### src/rtl/mips_pkg.sv
// rtl/mips_pkg.sv - shared fetch-stage types and constants
package mips_pkg;

  localparam int          INSTR_W          = 32;
  localparam logic [31:0] PC_INCR          = 32'd4;
  localparam logic [31:0] RESET_PC_DEFAULT = 32'h0000_0000;

  typedef enum logic [1:0] {
    S_IDLE = 2'd0,
    S_REQ  = 2'd1,
    S_WAIT = 2'd2
  } fetch_state_t;

endpackage

### src/rtl/fetch_unit_if.sv
// rtl/fetch_unit_if.sv - fetch stage memory, instruction and redirect signals
interface fetch_unit_if;

  logic        imem_req;
  logic [31:0] imem_addr;
  logic        imem_gnt;
  logic        imem_rvalid;
  logic [31:0] imem_rdata;

  logic [31:0] instr;
  logic [31:0] instr_pc;
  logic        instr_valid;
  logic        instr_ready;

  logic        redir_branch;
  logic        redir_jump;
  logic        redir_jr;
  logic [31:0] redir_pc;
  logic [15:0] redir_imm;
  logic [25:0] redir_jaddr;
  logic [31:0] redir_rs_val;

  // fetch unit side
  modport master (
    output imem_req, imem_addr, instr, instr_pc, instr_valid,
    input  imem_gnt, imem_rvalid, imem_rdata, instr_ready,
    input  redir_branch, redir_jump, redir_jr, redir_pc, redir_imm,
    input  redir_jaddr, redir_rs_val
  );

  // memory / datapath side
  modport slave (
    input  imem_req, imem_addr, instr, instr_pc, instr_valid,
    output imem_gnt, imem_rvalid, imem_rdata, instr_ready,
    output redir_branch, redir_jump, redir_jr, redir_pc, redir_imm,
    output redir_jaddr, redir_rs_val
  );

endinterface

### src/rtl/fetch_fifo.sv
// rtl/fetch_fifo.sv - small instruction buffer with flush
module fetch_fifo #(
  parameter int DEPTH = 2,
  parameter int WIDTH = 64
) (
  input  logic                   clk,
  input  logic                   rst,
  input  logic                   push,
  input  logic [WIDTH-1:0]       push_data,
  input  logic                   pop,
  input  logic                   flush,
  output logic [WIDTH-1:0]       head,
  output logic [$clog2(DEPTH):0] count
);

  localparam int PTR_W = $clog2(DEPTH);
  localparam int CNT_W = PTR_W + 1;

  logic [WIDTH-1:0] mem [DEPTH];
  logic [PTR_W-1:0] rd_ptr;
  logic [PTR_W-1:0] wr_ptr;
  logic             do_push;
  logic             do_pop;

  // pop only a real entry; push at full is allowed only alongside a pop
  assign do_pop  = pop && (count != '0);
  assign do_push = push && ((count < CNT_W'(DEPTH)) || do_pop);
  assign head    = mem[rd_ptr];

  // pointer and occupancy tracking; flush empties the buffer outright
  always_ff @(posedge clk or negedge rst) begin
    if (!rst) begin
      rd_ptr <= '0;
      wr_ptr <= '0;
      count  <= '0;
    end else if (flush) begin
      rd_ptr <= '0;
      wr_ptr <= '0;
      count  <= '0;
    end else begin
      if (do_push) wr_ptr <= wr_ptr + PTR_W'(1);
      if (do_pop)  rd_ptr <= rd_ptr + PTR_W'(1);
      count <= count + CNT_W'(do_push) - CNT_W'(do_pop);
    end
  end

  // storage write; contents need no reset because count gates visibility
  always_ff @(posedge clk) begin
    if (do_push && !flush) mem[wr_ptr] <= push_data;
  end

endmodule

### src/rtl/fetch_unit.sv
// rtl/fetch_unit.sv - PC owner, instruction fetch FSM and redirect handling
module fetch_unit
  import mips_pkg::*;
#(
  parameter logic [31:0] RESET_PC  = RESET_PC_DEFAULT,
  parameter int          BUF_DEPTH = 2
) (
  input logic          clk,
  input logic          rst,
  fetch_unit_if.master bus
);

  localparam int CNT_W   = $clog2(BUF_DEPTH) + 1;
  localparam int ENTRY_W = 2 * INSTR_W;

  fetch_state_t       state_q, state_d;
  logic [31:0]        pc_q, pc_d;
  logic [31:0]        fetch_pc_q, fetch_pc_d;
  logic               discard_q, discard_d;
  logic               any_redir;
  logic [31:0]        seq_pc;
  logic [31:0]        target;
  logic               push;
  logic               pop;
  logic               head_valid;
  logic [ENTRY_W-1:0] head;
  logic [ENTRY_W-1:0] last_head_q;
  logic [CNT_W-1:0]   count;
  logic [CNT_W-1:0]   count_after;

  assign any_redir   = bus.redir_branch | bus.redir_jump | bus.redir_jr;
  assign head_valid  = (count != '0);
  assign pop         = head_valid & bus.instr_ready;
  // occupancy if the returning word is pushed this cycle
  assign count_after = count + CNT_W'(1) - CNT_W'(pop);

  // redirect target, jr beats jump beats branch
  always_comb begin
    seq_pc = bus.redir_pc + PC_INCR;
    if (bus.redir_jr) begin
      target = {bus.redir_rs_val[31:2], 2'b00};
    end else if (bus.redir_jump) begin
      target = {seq_pc[31:28], bus.redir_jaddr, 2'b00};
    end else begin
      target = seq_pc + {{14{bus.redir_imm[15]}}, bus.redir_imm, 2'b00};
    end
  end

  // next-state, PC and discard logic
  always_comb begin
    state_d    = state_q;
    pc_d       = pc_q;
    fetch_pc_d = fetch_pc_q;
    discard_d  = discard_q;
    push       = 1'b0;
    case (state_q)
      S_IDLE: begin
        if (any_redir || (count < CNT_W'(BUF_DEPTH))) state_d = S_REQ;
      end
      S_REQ: begin
        if (bus.imem_gnt) begin
          fetch_pc_d = pc_q;
          pc_d       = pc_q + PC_INCR;
          state_d    = S_WAIT;
          if (any_redir) discard_d = 1'b1;
        end
      end
      S_WAIT: begin
        if (bus.imem_rvalid) begin
          discard_d = 1'b0;
          if (discard_q || any_redir) begin
            state_d = S_REQ;
          end else begin
            push    = 1'b1;
            state_d = (count_after < CNT_W'(BUF_DEPTH)) ? S_REQ : S_IDLE;
          end
        end else if (any_redir) begin
          discard_d = 1'b1;
        end
      end
      default: state_d = S_IDLE;
    endcase
    if (any_redir) pc_d = target;
  end

  // state registers
  always_ff @(posedge clk or negedge rst) begin
    if (!rst) begin
      state_q    <= S_IDLE;
      pc_q       <= RESET_PC;
      fetch_pc_q <= '0;
      discard_q  <= 1'b0;
    end else begin
      state_q    <= state_d;
      pc_q       <= pc_d;
      fetch_pc_q <= fetch_pc_d;
      discard_q  <= discard_d;
    end
  end

  // remember the head so outputs hold steady while the buffer is empty
  always_ff @(posedge clk or negedge rst) begin
    if (!rst) begin
      last_head_q <= '0;
    end else if (head_valid) begin
      last_head_q <= head;
    end
  end

  fetch_fifo #(
    .DEPTH (BUF_DEPTH),
    .WIDTH (ENTRY_W)
  ) u_fifo (
    .clk       (clk),
    .rst       (rst),
    .push      (push),
    .push_data ({fetch_pc_q, bus.imem_rdata}),
    .pop       (pop),
    .flush     (any_redir),
    .head      (head),
    .count     (count)
  );

  assign bus.imem_req    = (state_q == S_REQ);
  assign bus.imem_addr   = pc_q;
  assign bus.instr_valid = head_valid;
  assign bus.instr       = head_valid ? head[INSTR_W-1:0]       : last_head_q[INSTR_W-1:0];
  assign bus.instr_pc    = head_valid ? head[ENTRY_W-1:INSTR_W] : last_head_q[ENTRY_W-1:INSTR_W];

endmodule

### src/flat_wrapper.sv
// flat-port wrapper written by rule: the top's interface ports become plain ports
module fetch_unit_flat import mips_pkg::*;
#(
  parameter logic [31:0] RESET_PC  = RESET_PC_DEFAULT,
  parameter int          BUF_DEPTH = 2
)
  (clk, rst, bus_imem_req, bus_imem_addr, bus_instr, bus_instr_pc, bus_instr_valid, bus_imem_gnt, bus_imem_rvalid, bus_imem_rdata, bus_instr_ready, bus_redir_branch, bus_redir_jump, bus_redir_jr, bus_redir_pc, bus_redir_imm, bus_redir_jaddr, bus_redir_rs_val);
  fetch_unit_if bus_i ();
  input logic clk;
  input logic rst;
  output wire logic [$bits(bus_i.imem_req)-1:0] bus_imem_req;
  output wire logic [$bits(bus_i.imem_addr)-1:0] bus_imem_addr;
  output wire logic [$bits(bus_i.instr)-1:0] bus_instr;
  output wire logic [$bits(bus_i.instr_pc)-1:0] bus_instr_pc;
  output wire logic [$bits(bus_i.instr_valid)-1:0] bus_instr_valid;
  input wire logic [$bits(bus_i.imem_gnt)-1:0] bus_imem_gnt;
  input wire logic [$bits(bus_i.imem_rvalid)-1:0] bus_imem_rvalid;
  input wire logic [$bits(bus_i.imem_rdata)-1:0] bus_imem_rdata;
  input wire logic [$bits(bus_i.instr_ready)-1:0] bus_instr_ready;
  input wire logic [$bits(bus_i.redir_branch)-1:0] bus_redir_branch;
  input wire logic [$bits(bus_i.redir_jump)-1:0] bus_redir_jump;
  input wire logic [$bits(bus_i.redir_jr)-1:0] bus_redir_jr;
  input wire logic [$bits(bus_i.redir_pc)-1:0] bus_redir_pc;
  input wire logic [$bits(bus_i.redir_imm)-1:0] bus_redir_imm;
  input wire logic [$bits(bus_i.redir_jaddr)-1:0] bus_redir_jaddr;
  input wire logic [$bits(bus_i.redir_rs_val)-1:0] bus_redir_rs_val;
  assign bus_imem_req = bus_i.imem_req;
  assign bus_imem_addr = bus_i.imem_addr;
  assign bus_instr = bus_i.instr;
  assign bus_instr_pc = bus_i.instr_pc;
  assign bus_instr_valid = bus_i.instr_valid;
  assign bus_i.imem_gnt = bus_imem_gnt;
  assign bus_i.imem_rvalid = bus_imem_rvalid;
  assign bus_i.imem_rdata = bus_imem_rdata;
  assign bus_i.instr_ready = bus_instr_ready;
  assign bus_i.redir_branch = bus_redir_branch;
  assign bus_i.redir_jump = bus_redir_jump;
  assign bus_i.redir_jr = bus_redir_jr;
  assign bus_i.redir_pc = bus_redir_pc;
  assign bus_i.redir_imm = bus_redir_imm;
  assign bus_i.redir_jaddr = bus_redir_jaddr;
  assign bus_i.redir_rs_val = bus_redir_rs_val;
  fetch_unit #(.RESET_PC(RESET_PC), .BUF_DEPTH(BUF_DEPTH)) u_core (.clk(clk), .rst(rst), .bus(bus_i));
endmodule
### config.mk
export PLATFORM = asap7
export DESIGN_NAME = fetch_unit_flat
export DESIGN_NICKNAME = d
export VERILOG_FILES = /design/src/rtl/mips_pkg.sv /design/src/rtl/fetch_unit_if.sv /design/src/rtl/fetch_fifo.sv /design/src/rtl/fetch_unit.sv /design/src/flat_wrapper.sv
export SDC_FILE = /design/constraint.sdc
export NUM_CORES = 1
export LEC_CHECK = 0
export BUFFER_PORTS_ARGS = -buffer_cell BUFx3_ASAP7_75t_R
export CAP_MARGIN = 20
export CORE_UTILIZATION = 59
export CORNER = TC
export DETAILED_ROUTE_END_ITERATION = 10
export HOLD_SLACK_MARGIN = 5.0
export PLACE_DENSITY = 0.88
export SYNTH_ARGS = -nofsm -noshare
export SYNTH_HDL_FRONTEND = slang
export SYNTH_HIERARCHICAL = 1
export SYNTH_MINIMUM_KEEP_SIZE = 0
export SYNTH_SLANG_ARGS = --single-unit
### constraint.sdc
# times in ps, capacitances in fF
create_clock -name clk -period 1055 [get_ports clk]
set_clock_uncertainty 5 [all_clocks]
set_input_delay 158.25 -clock clk [delete_from_list [all_inputs] [get_ports clk]]
set_output_delay 158.25 -clock clk [all_outputs]
set_load 1 [all_outputs]
### Word level (Yosys, flattened, before mapping)

Memories as Yosys holds them, arrays and structs flattened.
Cells that the tools add are included.

* register bits: 135
* memory bits (writable): 128
* word-level logic and storage cells: 73
* memories: 1

* $add $sub $neg: 9
* magnitude comparators: 2
* equal/unequal tests: 5
* mux-type cells: 27
* bitwise gates (word level): 3
* reductions and logical operators: 18

Memories
* u_core.u_fifo.mem: words 2, width 64, rd ports 1, clocked after memory_dff 0, write ports 1, line fetch_fifo.sv:19 `logic [WIDTH-1:0] mem [DEPTH];`

Operators by type and width (number)
* two-way mux 32 bit: 7
* adder 32 x 3 -> 32 bit, second input constant: 2
* adder 32 bit: 1
* two-way mux 1 bit: 13
* nonzero test 2 bit: 6
* two-way mux 2 bit: 5
* case mux 2 bit (3 select lines): 1
* AND reduction 2 bit: 3
* < comparator 2 bit, second input constant: 2
* != test 2 x 1 -> 1 bit, second input constant: 2
* subtractor 2 x 1 -> 2 bit: 2
* logical AND 1 bit: 3
* logical OR 1 bit: 3
* AND reduction 3 bit: 1
* adder 1 bit, second input constant: 2
* adder 2 x 1 -> 2 bit: 1
* adder 2 x 1 -> 2 bit, second input constant: 1
* == test 2 x 1 -> 1 bit, second input constant: 1
* == test 2 bit, second input constant: 1
* zero test 2 bit: 1
* != test 2 bit, second input constant: 1
* bitwise OR 1 bit: 2
* case mux 1 bit (2 select lines): 1
* AND 1 bit: 1
* zero test 1 bit: 1

### Logic depth before layout (Yosys ltp)

Gate-level depths: netlist (run 1).

* depth after elaboration: 10
* mapped depth: 13
* depth with buffers taken out: 12

### Modules after synthesis

The synthesis (run 1) kept the hierarchy.

Modules (own cells, without submodules)
* fetch_unit: instances 1, cells each 1177, area an instance 152.813 µm²
* fetch_fifo: instances 1, cells each 650, area an instance 85.658 µm²

### Least setup slack after synthesis (run 1)

No wires, ideal clock.

* path kind: input port to flip-flop
* from: in bus_redir_pc[3]
* to: reg u_core.pc_q[26] (netlist: u_core/bus.imem_addr[26])
* library setup time: 26.8 ps
* data arrival time: 611.1 ps
* path slack: 412.1 ps
* cell stages on the path: 13
* path through: BUFx3 > AND4x1 > AND5x1 > BUFx2 > OR3x1 > AND5x1 > AND5x1 > AND3x1 > OA31x2 > AO21x1 > XNOR2x2 > OA211x2 > OAI22x1

* cells in the longest elaborated chain, start to end: 5

Ends and longest elaborated chain
* start, declared: line flat_wrapper.sv:23 `input wire logic [$bits(bus_i.redir_pc)-1:0] bus_redir_pc;`
* adder 32 x 3 -> 32 bit: line fetch_unit.sv:39 `seq_pc = bus.redir_pc + PC_INCR;`
* adder 32 bit: line fetch_unit.sv:45 `target = seq_pc + {{14{bus.redir_imm[15]}}, bus.redir_imm, 2'b00};`
* two-way mux 32 bit: line fetch_unit.sv:42 `end else if (bus.redir_jump) begin`
* two-way mux 32 bit: line fetch_unit.sv:40 `if (bus.redir_jr) begin`
* two-way mux 32 bit: line fetch_unit.sv:83 `if (any_redir) pc_d = target;`
* end signal, assigned: line fetch_unit.sv:95 `pc_q <= pc_d;`
* end, declared: line fetch_unit.sv:17 `logic [31:0] pc_q, pc_d;`

Every way passes these cells.
A chain may end at the register's enable or synchronous reset.

### Worst setup path in the final report (run 1)

* from: reg u_core.u_fifo.count[1]
* to: out bus_instr[30]

* cells in the longest elaborated chain, start to end: 2

Ends and longest elaborated chain
* start, declared: line fetch_fifo.sv:13 `output logic [$clog2(DEPTH):0] count`
* start signal, assigned: line fetch_fifo.sv:43 `count <= count + CNT_W'(do_push) - CNT_W'(do_pop);`
* nonzero test 2 bit: line fetch_unit.sv:32 `assign head_valid = (count != '0);`
* two-way mux 32 bit: line fetch_unit.sv:127 `assign bus.instr = head_valid ? head[INSTR_W-1:0] : last_head_q[INSTR_W-1:0];`
* end, declared: line flat_wrapper.sv:13 `output wire logic [$bits(bus_i.instr)-1:0] bus_instr;`

Every way passes these cells.

==> results.md, run 1 <==
| Quantity | Reported | Unit |
|:---|:---|:---|
| Post-CTS Setup Inserts | 0 | - |
| Area growth, synth to finish | 12.0 | % |
| WL per Instance | 2.06 | µm |
| Shortest clock period the worst path allows after layout | 698 | ps |
| Antenna Nets Post-Route | 0 | - |
| Per-cell via count in the routed design | 7.28 | - |
| Filler Cells Inserted | 2053 | - |
| Total vias in the final route | 16700 | - |
| Critical Path End Type | primary output | - |
| Number of nets at the end of the flow | 2275 | - |
| Number of hold violations in the final report | 0 | - |
| Design Area, Final | 267 | µm² |
| Avg Inst Size Synth | 0.131 | µm² |
| Overall track demand over capacity in global routing | 11.5 | % |
| Detailed placer's ending HPWL | 3520 | µm |
| Clock slew at reported path FFs | 16 | ps |
| Initial core utilization | 59.6 | % |
| Number of warnings printed during yosys synthesis | 34 | - |
| Fraction of layout cells with a size suffix above 1 | 34.1 | % |
| TritonCTS clock tree | built | - |
| Startpoint class of the critical path | register | - |
| Port buffer count | 241 | - |
| Max-slew headroom at the worst pin | 5.36 | % |
| Core Area | 400 | µm² |
| Maximum operating frequency | 1430 | MHz |
| Static Leakage | 222 | nW |
| Worst skew pair latency | 102 | ps |
| Grt ovf | 0 | - |
| Capture instance of the worst register-to-register path | u_core/bus.imem_addr[31]$_DFFE_PN0P_ | - |
| Maximum number of pins on one net before global-route repair | 129 | - |
| Total of flip-flops plus latches after synthesis | 263 | - |
| Launch point of the worst reg-to-reg path | u_core/bus.imem_addr[5]$_DFFE_PN0P_ | - |
| Worst min-delay path class | reg2reg | - |
| Max-slew violations | 0 | - |
| Wire length of the first global-routing pass | 7520 | µm |
| Final Cycle Share | 66.2 | % |
| Drt first-iter violations | 315 | - |
| Sequential fraction of the synthesis area | 37.1 | % |
| Start point of the worst min-delay path | u_core/fetch_pc_q[19]$_DFFE_PN0P_ | - |
| Number of max-cap violations | 0 | - |
| IR drop worst, VDD | 1.21 | mV |
| Most common library cell in the layout ignoring fill and taps | BUFx3 | - |
| Area share of the largest cell type after synthesis | 21.5 | % |
| Maximum fanout along the worst path | 92 | - |
| Sum of routed wire length over all layers | 4740 | µm |
| Most frequent cells in the layout | BUFx3 (246), NAND2x1 (210), OA21x2 (196) | - |
| Final weighted congestion of routability-driven global placement | 0.555 | - |
| CTS Buf Count | 29 | - |
| WHS Path Cells | 1 | - |
| Total cell area at the placement stage | 259 | µm² |
| Leading area contributor after synthesis | DFFASRHQNx1 | - |
| Maximum count of clock buffers along a single path | 3 | - |
| Arrival time reported for the critical path endpoint | 535 | ps |
| Site Rows | 74 | - |
| Stage delay of the slowest cell on the critical path | 92 | ps |
| Post-synthesis instance total | 1827 | - |
| Transition time of the tightest slew-check pin | 303 | ps |
| Pre-antenna DRT Iters | 4 | - |
| Post-route DRC violation count | 0 | - |
| Clock root buffer | BUFx4 | - |
| Outcome | completed | - |
| Largest cells by area after synthesis | DFFASRHQNx1 (21%), DFFHQNx1 (16%), OA21x2 (8.4%) | - |
| Required time at the endpoint of the critical path | 892 | ps |
| Post-CTS Hold Fix Bufs | 0 | - |
| Count of pins on the block boundary | 244 | - |
| P per Cell Area | 2900 | nW/µm² |
| Antenna Cells | 0 | - |
| Die area | 489 | µm² |
| Hold Path Sink | u_core/fetch_pc_q[19]$_DFFE_PN0P_ | - |
| Category of the most critical setup path | reg2out | - |
| Reg2reg setup slack | 474 | ps |
| Count of instances resized after the clock tree is built | 0 | - |
| Num Clock Sinks | 263 | - |
| Horizontal die dimension | 22.1 | µm |
| Total negative setup slack | 0 | ps |
| Number of global-route vias before repair | 15500 | - |
| Series of cell instances along the critical path | INVx1, OR2x2, BUFx6f, NOR2x1, AO21x1, BUFx3 | - |
| Final number of setup-violating endpoints | 0 | - |
| Library cells used by synthesis | 44 | - |
| Post-synthesis instance area | 238 | µm² |
| Number of H-tree levels | 1 | - |
| RSZ-0062 raised after global routing | false | - |
| Crit-path slowest cell | OR2x2 | - |
| Die Y-Extent | 22.1 | µm |
| Cells on worst reg2reg path | 11 | - |
## registers in the layout, summed over array words and instances (netlist names)
register              cells
u_core/last_head_q       64
u_core/discard_q          1
u_core/u_fifo/mem       128
u_core/fetch_pc_q        32
u_core/state_q            2
u_core/u_fifo/wr_ptr      1
u_core/u_fifo/rd_ptr      1
u_core/u_fifo/count       2
u_core/bus.imem_addr     32
## worst max-delay path: cells and delay by family, from the launching register on
family / cells / cell delay (ps)
buf+inv: 3 / 143
simple gates: 2 / 121
compound gates: 1 / 30
flops: 1 / 82
## through the flow
step	hold WS, ps	power [mW]	setup slack (ps)	utilization (%)	std cells
2_1_floorplan	51.0	0.512	412	-	1960
3_3_place_gp	53.4	0.561	357	64.7	2243
3_5_place_dp	53.7	0.565	353	64.7	2243
4_1_cts	53.3	0.777	381	66.5	2297
5_1_grt	53.8	0.799	337	66.7	2299
6_report	52.8	0.775	357	66.7	2299
## how the worst max path moves through the flow
stage | from | end | slack (ps) | depth (start not counted)
finish | u_core/u_fifo/count[1]$_DFF_PN0_ | bus_instr[30] | 357 | 6
global route | u_core/u_fifo/count[1]$_DFF_PN0_ | bus_instr[23] | 337 | 6
CTS | u_core/u_fifo/count[1]$_DFF_PN0_ | bus_instr[25] | 381 | 6
detailed placement | bus_redir_pc[2] | u_core/bus.imem_addr[28]$_DFFE_PN0P_ | 353 | 13
global placement | bus_redir_pc[2] | u_core/bus.imem_addr[28]$_DFFE_PN0P_ | 357 | 13
floorplan | bus_redir_pc[3] | u_core/bus.imem_addr[26]$_DFFE_PN0P_ | 412 | 13
## where the power goes
part / internal, mW / leakage [nW] / switching [mW]
logic: 0.112 / 162 / 0.108
registers: 0.317 / 50.3 / 0.0218
clock network: 0.119 / 8.94 / 0.0977
total: 0.547 / 222 / 0.227
## cell type report
| class | instances | area, µm² | share of cell area (%) |
|---|---|---|---|
| multi-input cells | 1253 | 130 | 48.6 |
| clock inverters | 1 | 0.0729 | 0.0273 |
| tie cells | 135 | 5.90 | 2.21 |
| clock buffers | 53 | 7.00 | 2.62 |
| inverters | 193 | 8.46 | 3.17 |
| flip-flops and latches | 263 | 88.5 | 33.1 |
| repair buffers | 253 | 23.1 | 8.64 |
| well taps | 148 | 4.32 | 1.62 |
## Yosys cell counts, drive strengths merged
master     count
AND5          14
FA             1
AOI221         5
INV          193
AO31           7
OR5           15
DFFHQN       128
AND2          60
AO21         195
OA31           4
OR2           25
AND3          48
XNOR2         74
BUF          116
NAND3         16
NAND2        210
AO22           8
OA22           2
OAI21         20
AO222          1
AOI22          5
NOR3           2
OAI22         10
MAJ            7
OA211         36
AND4          26
AO221          8
DFFASRHQN    135
AOI21         25
TIEHI          2
NOR2         146
OA21         196
AOI211         6
AO32           8
OR4           22
OR3           37
AO211          4
XOR2          10
## kinds of logic (layout without fill, tap and decap cells)
family | Yosys count | after routing | share of synthesized area (%)
flip-flops | 263 | 263 | 37.1
buffers and inverters | 309 | 500 | 8.43
AO/OA/AOI/OAI | 540 | 540 | 24.2
adder cells (fa/ha/maj) | 8 | 8 | 0.471
AND/OR/NAND/NOR | 621 | 621 | 24.1
other | 2 | 135 | 0.0367
XOR/XNOR | 84 | 84 | 5.66
## layer usage
layer  GRT usage, %  up-vias  routed length (µm)
M7                0        -                   0
M6                0        0                   0
M5             2.14        0                 124
M4             2.75      156                 456
M3             24.5      967                2400
M2             26.5     8991                1750
M1                -     6614                   -
No activity file was read; power rests on OpenSTA's default activity.
==> inputs of run 2 (changes only) <==
==> constraint.sdc (replaced) <==
# times in ps, capacitances in fF
create_clock -name clk -period 710 [get_ports clk]
set_clock_uncertainty 5 [all_clocks]
set_input_delay 106.5 -clock clk [delete_from_list [all_inputs] [get_ports clk]]
set_output_delay 106.5 -clock clk [all_outputs]
set_load 1 [all_outputs]
==> results.md, run 2 (same netlist as run 1, synthesis figures left out) <==
| Quantity | Reported | Unit | Change |
|:---|:---|:---|:---|
| Outcome | completed | - |  |
| Clock root buffer | BUFx4 | - |  |
| Cells on worst reg2reg path | 11 | - | unchanged |
| Horizontal die dimension | 22.1 | µm | unchanged |
| Number of nets at the end of the flow | 2280 | - | +0.22% |
| Fraction of layout cells with a size suffix above 1 | 34.2 | % | +0.12 points |
| Site Rows | 74 | - | unchanged |
| Tot Pwr | 1.16 | mW | +49% |
| Series of cell instances along the critical path | INVx1, OR2x2, BUFx10, NOR2x1, AO21x1, BUFx3 | - |  |
| Max-slew violations | 0 | - | unchanged |
| Max-slew headroom at the worst pin | 20.9 | % | +16 points |
| Grt ovf | 0 | - | unchanged |
| Reg2reg setup slack | 127 | ps | -347 ps |
| Register with the most flip-flops | u_core/u_fifo/mem | - |  |
| Total negative setup slack | 0 | ps | unchanged |
| RSZ-0062 raised after global routing | false | - |  |
| Maximum operating frequency | 1570 | MHz |  |
| Category of the most critical setup path | reg2out | - |  |
| Combinational cell fraction of total power | 28.3 | % | about the same |
| IR drop worst, VDD | 1.86 | mV | +54% |
| End point of the critical path | bus_instr_pc[6] | - |  |
| Max reg flops | 128 | - | unchanged |
| Count of pins on the block boundary | 244 | - | unchanged |
| Detailed placer's ending HPWL | 3550 | µm | +1.0% |
| Count of instances resized after the clock tree is built | 0 | - | unchanged |
| Sum of routed wire length over all layers | 4720 | µm | -0.27% |
| Antenna Cells | 0 | - | unchanged |
| Overall track demand over capacity in global routing | 11.4 | % | -0.066 points |
| Post-route DRC violation count | 0 | - | unchanged |
| Registers with the highest flip-flop counts | u_core/u_fifo/mem: 128 flops, u_core/last_head_q: 64 flops | - |  |
| Per-cell via count in the routed design | 7.23 | - | -0.66% |
| P per Cell Area | 4320 | nW/µm² | +49% |
| Shortest clock period the worst path allows after layout | 636 | ps |  |
| Die Y-Extent | 22.1 | µm | unchanged |
| Part of the total power dissipated in the clock network | 28.1 | % | +0.2 points |
| Capture instance of the worst register-to-register path | u_core/bus.imem_addr[31]$_DFFE_PN0P_ | - |  |
| Port buffer count | 241 | - | unchanged |
| Clock slew at reported path FFs | 16 | ps | about the same |
| Stages on worst setup path | 6 | - | unchanged |
| Arrival time reported for the critical path endpoint | 525 | ps | -10 ps |
| Final number of setup-violating endpoints | 0 | - | unchanged |
| Die area | 489 | µm² | unchanged |
| Maximum count of clock buffers along a single path | 3 | - | unchanged |
| Pre-antenna DRT Iters | 4 | - | unchanged |
| Number of H-tree levels | 1 | - | unchanged |
| Buffers and inverters on the worst path | 3 | - | unchanged |
| Number of hold violations in the final report | 0 | - | unchanged |
| Number of global-route vias before repair | 15400 | - | -0.68% |
| Worst skew pair latency | 103 | ps | about the same |
| Transition time of the tightest slew-check pin | 253 | ps | -49.7 ps |
| Wire length of the first global-routing pass | 7470 | µm | -0.66% |
| Final weighted congestion of routability-driven global placement | 0.552 | - | -0.61% |
| Maximum number of pins on one net before global-route repair | 105 | - | -19% |
| Initial core utilization | 59.6 | % | unchanged |
| Sequential cell fraction of total power | 43.6 | % | about the same |
| Num Clock Sinks | 263 | - | unchanged |
| Required time at the endpoint of the critical path | 599 | ps | -293 ps |
| Switch Pwr | 0.343 | mW | +51% |
| Cell internal power dissipation | 0.812 | mW | +48% |
| Most frequent cells in the layout | BUFx3 (249), NAND2x1 (210), OA21x2 (196) | - |  |
| Crit-path slowest cell | DFFASRHQNx1 | - |  |
| WL per Instance | 2.05 | µm | -0.45% |
| Antenna Nets Post-Route | 0 | - | unchanged |
| TritonCTS clock tree | built | - |  |
| Most common library cell in the layout ignoring fill and taps | BUFx3 | - |  |
| CTS Buf Count | 29 | - | unchanged |
| Stage delay of the slowest cell on the critical path | 83 | ps | -9 ps |
| Launch point of the worst reg-to-reg path | u_core/bus.imem_addr[5]$_DFFE_PN0P_ | - |  |
| Startpoint class of the critical path | register | - |  |
| Drt first-iter violations | 379 | - | +20% |
| Final Cycle Share | 89.6 | % |  |
| Critical Path End Type | primary output | - |  |
| Crit path from | u_core/u_fifo/count[1]$_DFF_PN0_ | - |  |
| Area growth, synth to finish | 12.0 | % | about the same |
| Number of max-cap violations | 0 | - | unchanged |
| Maximum fanout along the worst path | 104 | - | +13% |
| Worst min-delay path class | in2async | - |  |
| Switching part of the total power | 29.7 | % | +0.36 points |
| Total vias in the final route | 16600 | - | -0.48% |
| Static Leakage | 221 | nW | -0.50% |
| Family with the most delay on the worst path | buffers and inverters | - |  |
| Core Area | 400 | µm² | unchanged |
-- run 2: cell types whose count changed in the layout (fill, tap and decap cells not counted), sizes merged --
| cell | change |
|---|---|
| BUF | +1 |
| INV | +3 |
-- run 2: timing repair --
action                                 in CTS  in global routing
hold buffers                                0                  1
setup buffers                               0                  0
endpoints found under the hold margin       0                  1
-- run 2: how the worst min path moves through the flow --
| stage | from | end | slack, ps | cells past startpoint |
|---|---|---|---|---|
| 2_1_floorplan | u_core/fetch_pc_q[10]$_DFFE_PN0P_ | u_core/fetch_pc_q[10]$_DFFE_PN0P_ | 51 | 1 |
| 3_3_place_gp | u_core/fetch_pc_q[10]$_DFFE_PN0P_ | u_core/fetch_pc_q[10]$_DFFE_PN0P_ | 53 | 1 |
| 3_5_place_dp | u_core/fetch_pc_q[10]$_DFFE_PN0P_ | u_core/fetch_pc_q[10]$_DFFE_PN0P_ | 54 | 1 |
| 4_1_cts | bus_imem_rvalid | u_core/state_q[1]$_DFFE_PN0P_ | 6 | 2 |
| 5_1_grt | bus_redir_rs_val[26] | u_core/bus.imem_addr[26]$_DFFE_PN0P_ | 11 | 3 |
| 6_report | rst | u_core/last_head_q[25]$_DFFE_PN0P_ | 19 | 1 |
-- run 2: area by class of cell --
cell class	count	area [µm²]
clock buffers	49	6.79
inverters	193	8.46
well taps	148	4.32
tie cells	135	5.90
clock inverters	4	0.292
repair buffers	258	23.0
flip-flops and latches	263	88.5
fillers	2032	133
multi-input cells	1253	130
-- run 2: per-layer routing --
| layer | vias to the layer above | routed length [µm] | global-route usage (%) | part of all wire [%] |
|---|---|---|---|---|
| M1 | 6623 | - | - | - |
| M2 | 8946 | 1790 | 26.8 | 38 |
| M3 | 920 | 2350 | 23.7 | 50 |
| M4 | 156 | 442 | 2.77 | 9.4 |
| M5 | 2 | 140 | 2.52 | 3.0 |
| M6 | 0 | 1 | 0 | 0.021 |
| M7 | - | 0 | 0 | 0 |
-- run 2: power groups by stage --
stage | combinational (mW) | clock, mW | sequential (mW)
floorplan | 0.252 | 0 | 0.509
global placement | 0.321 | 0 | 0.514
detailed placement | 0.326 | 0 | 0.515
CTS | 0.327 | 0.328 | 0.504
global route | 0.343 | 0.343 | 0.506
finish | 0.327 | 0.325 | 0.504
-- run 2: through the flow --
stage,hold slack [ps],area (µm²),setup slack (ps),instances,util (%)
final,18.5,267,73.7,2303,66.7
after global routing,10.9,267,56.0,2303,66.7
after CTS,6.23,267,119,2302,66.7
after detailed placement,53.8,260,68.4,2249,64.9
after global placement,53.3,260,73.4,2249,64.9
after floorplan,51.0,244,119,1960,-
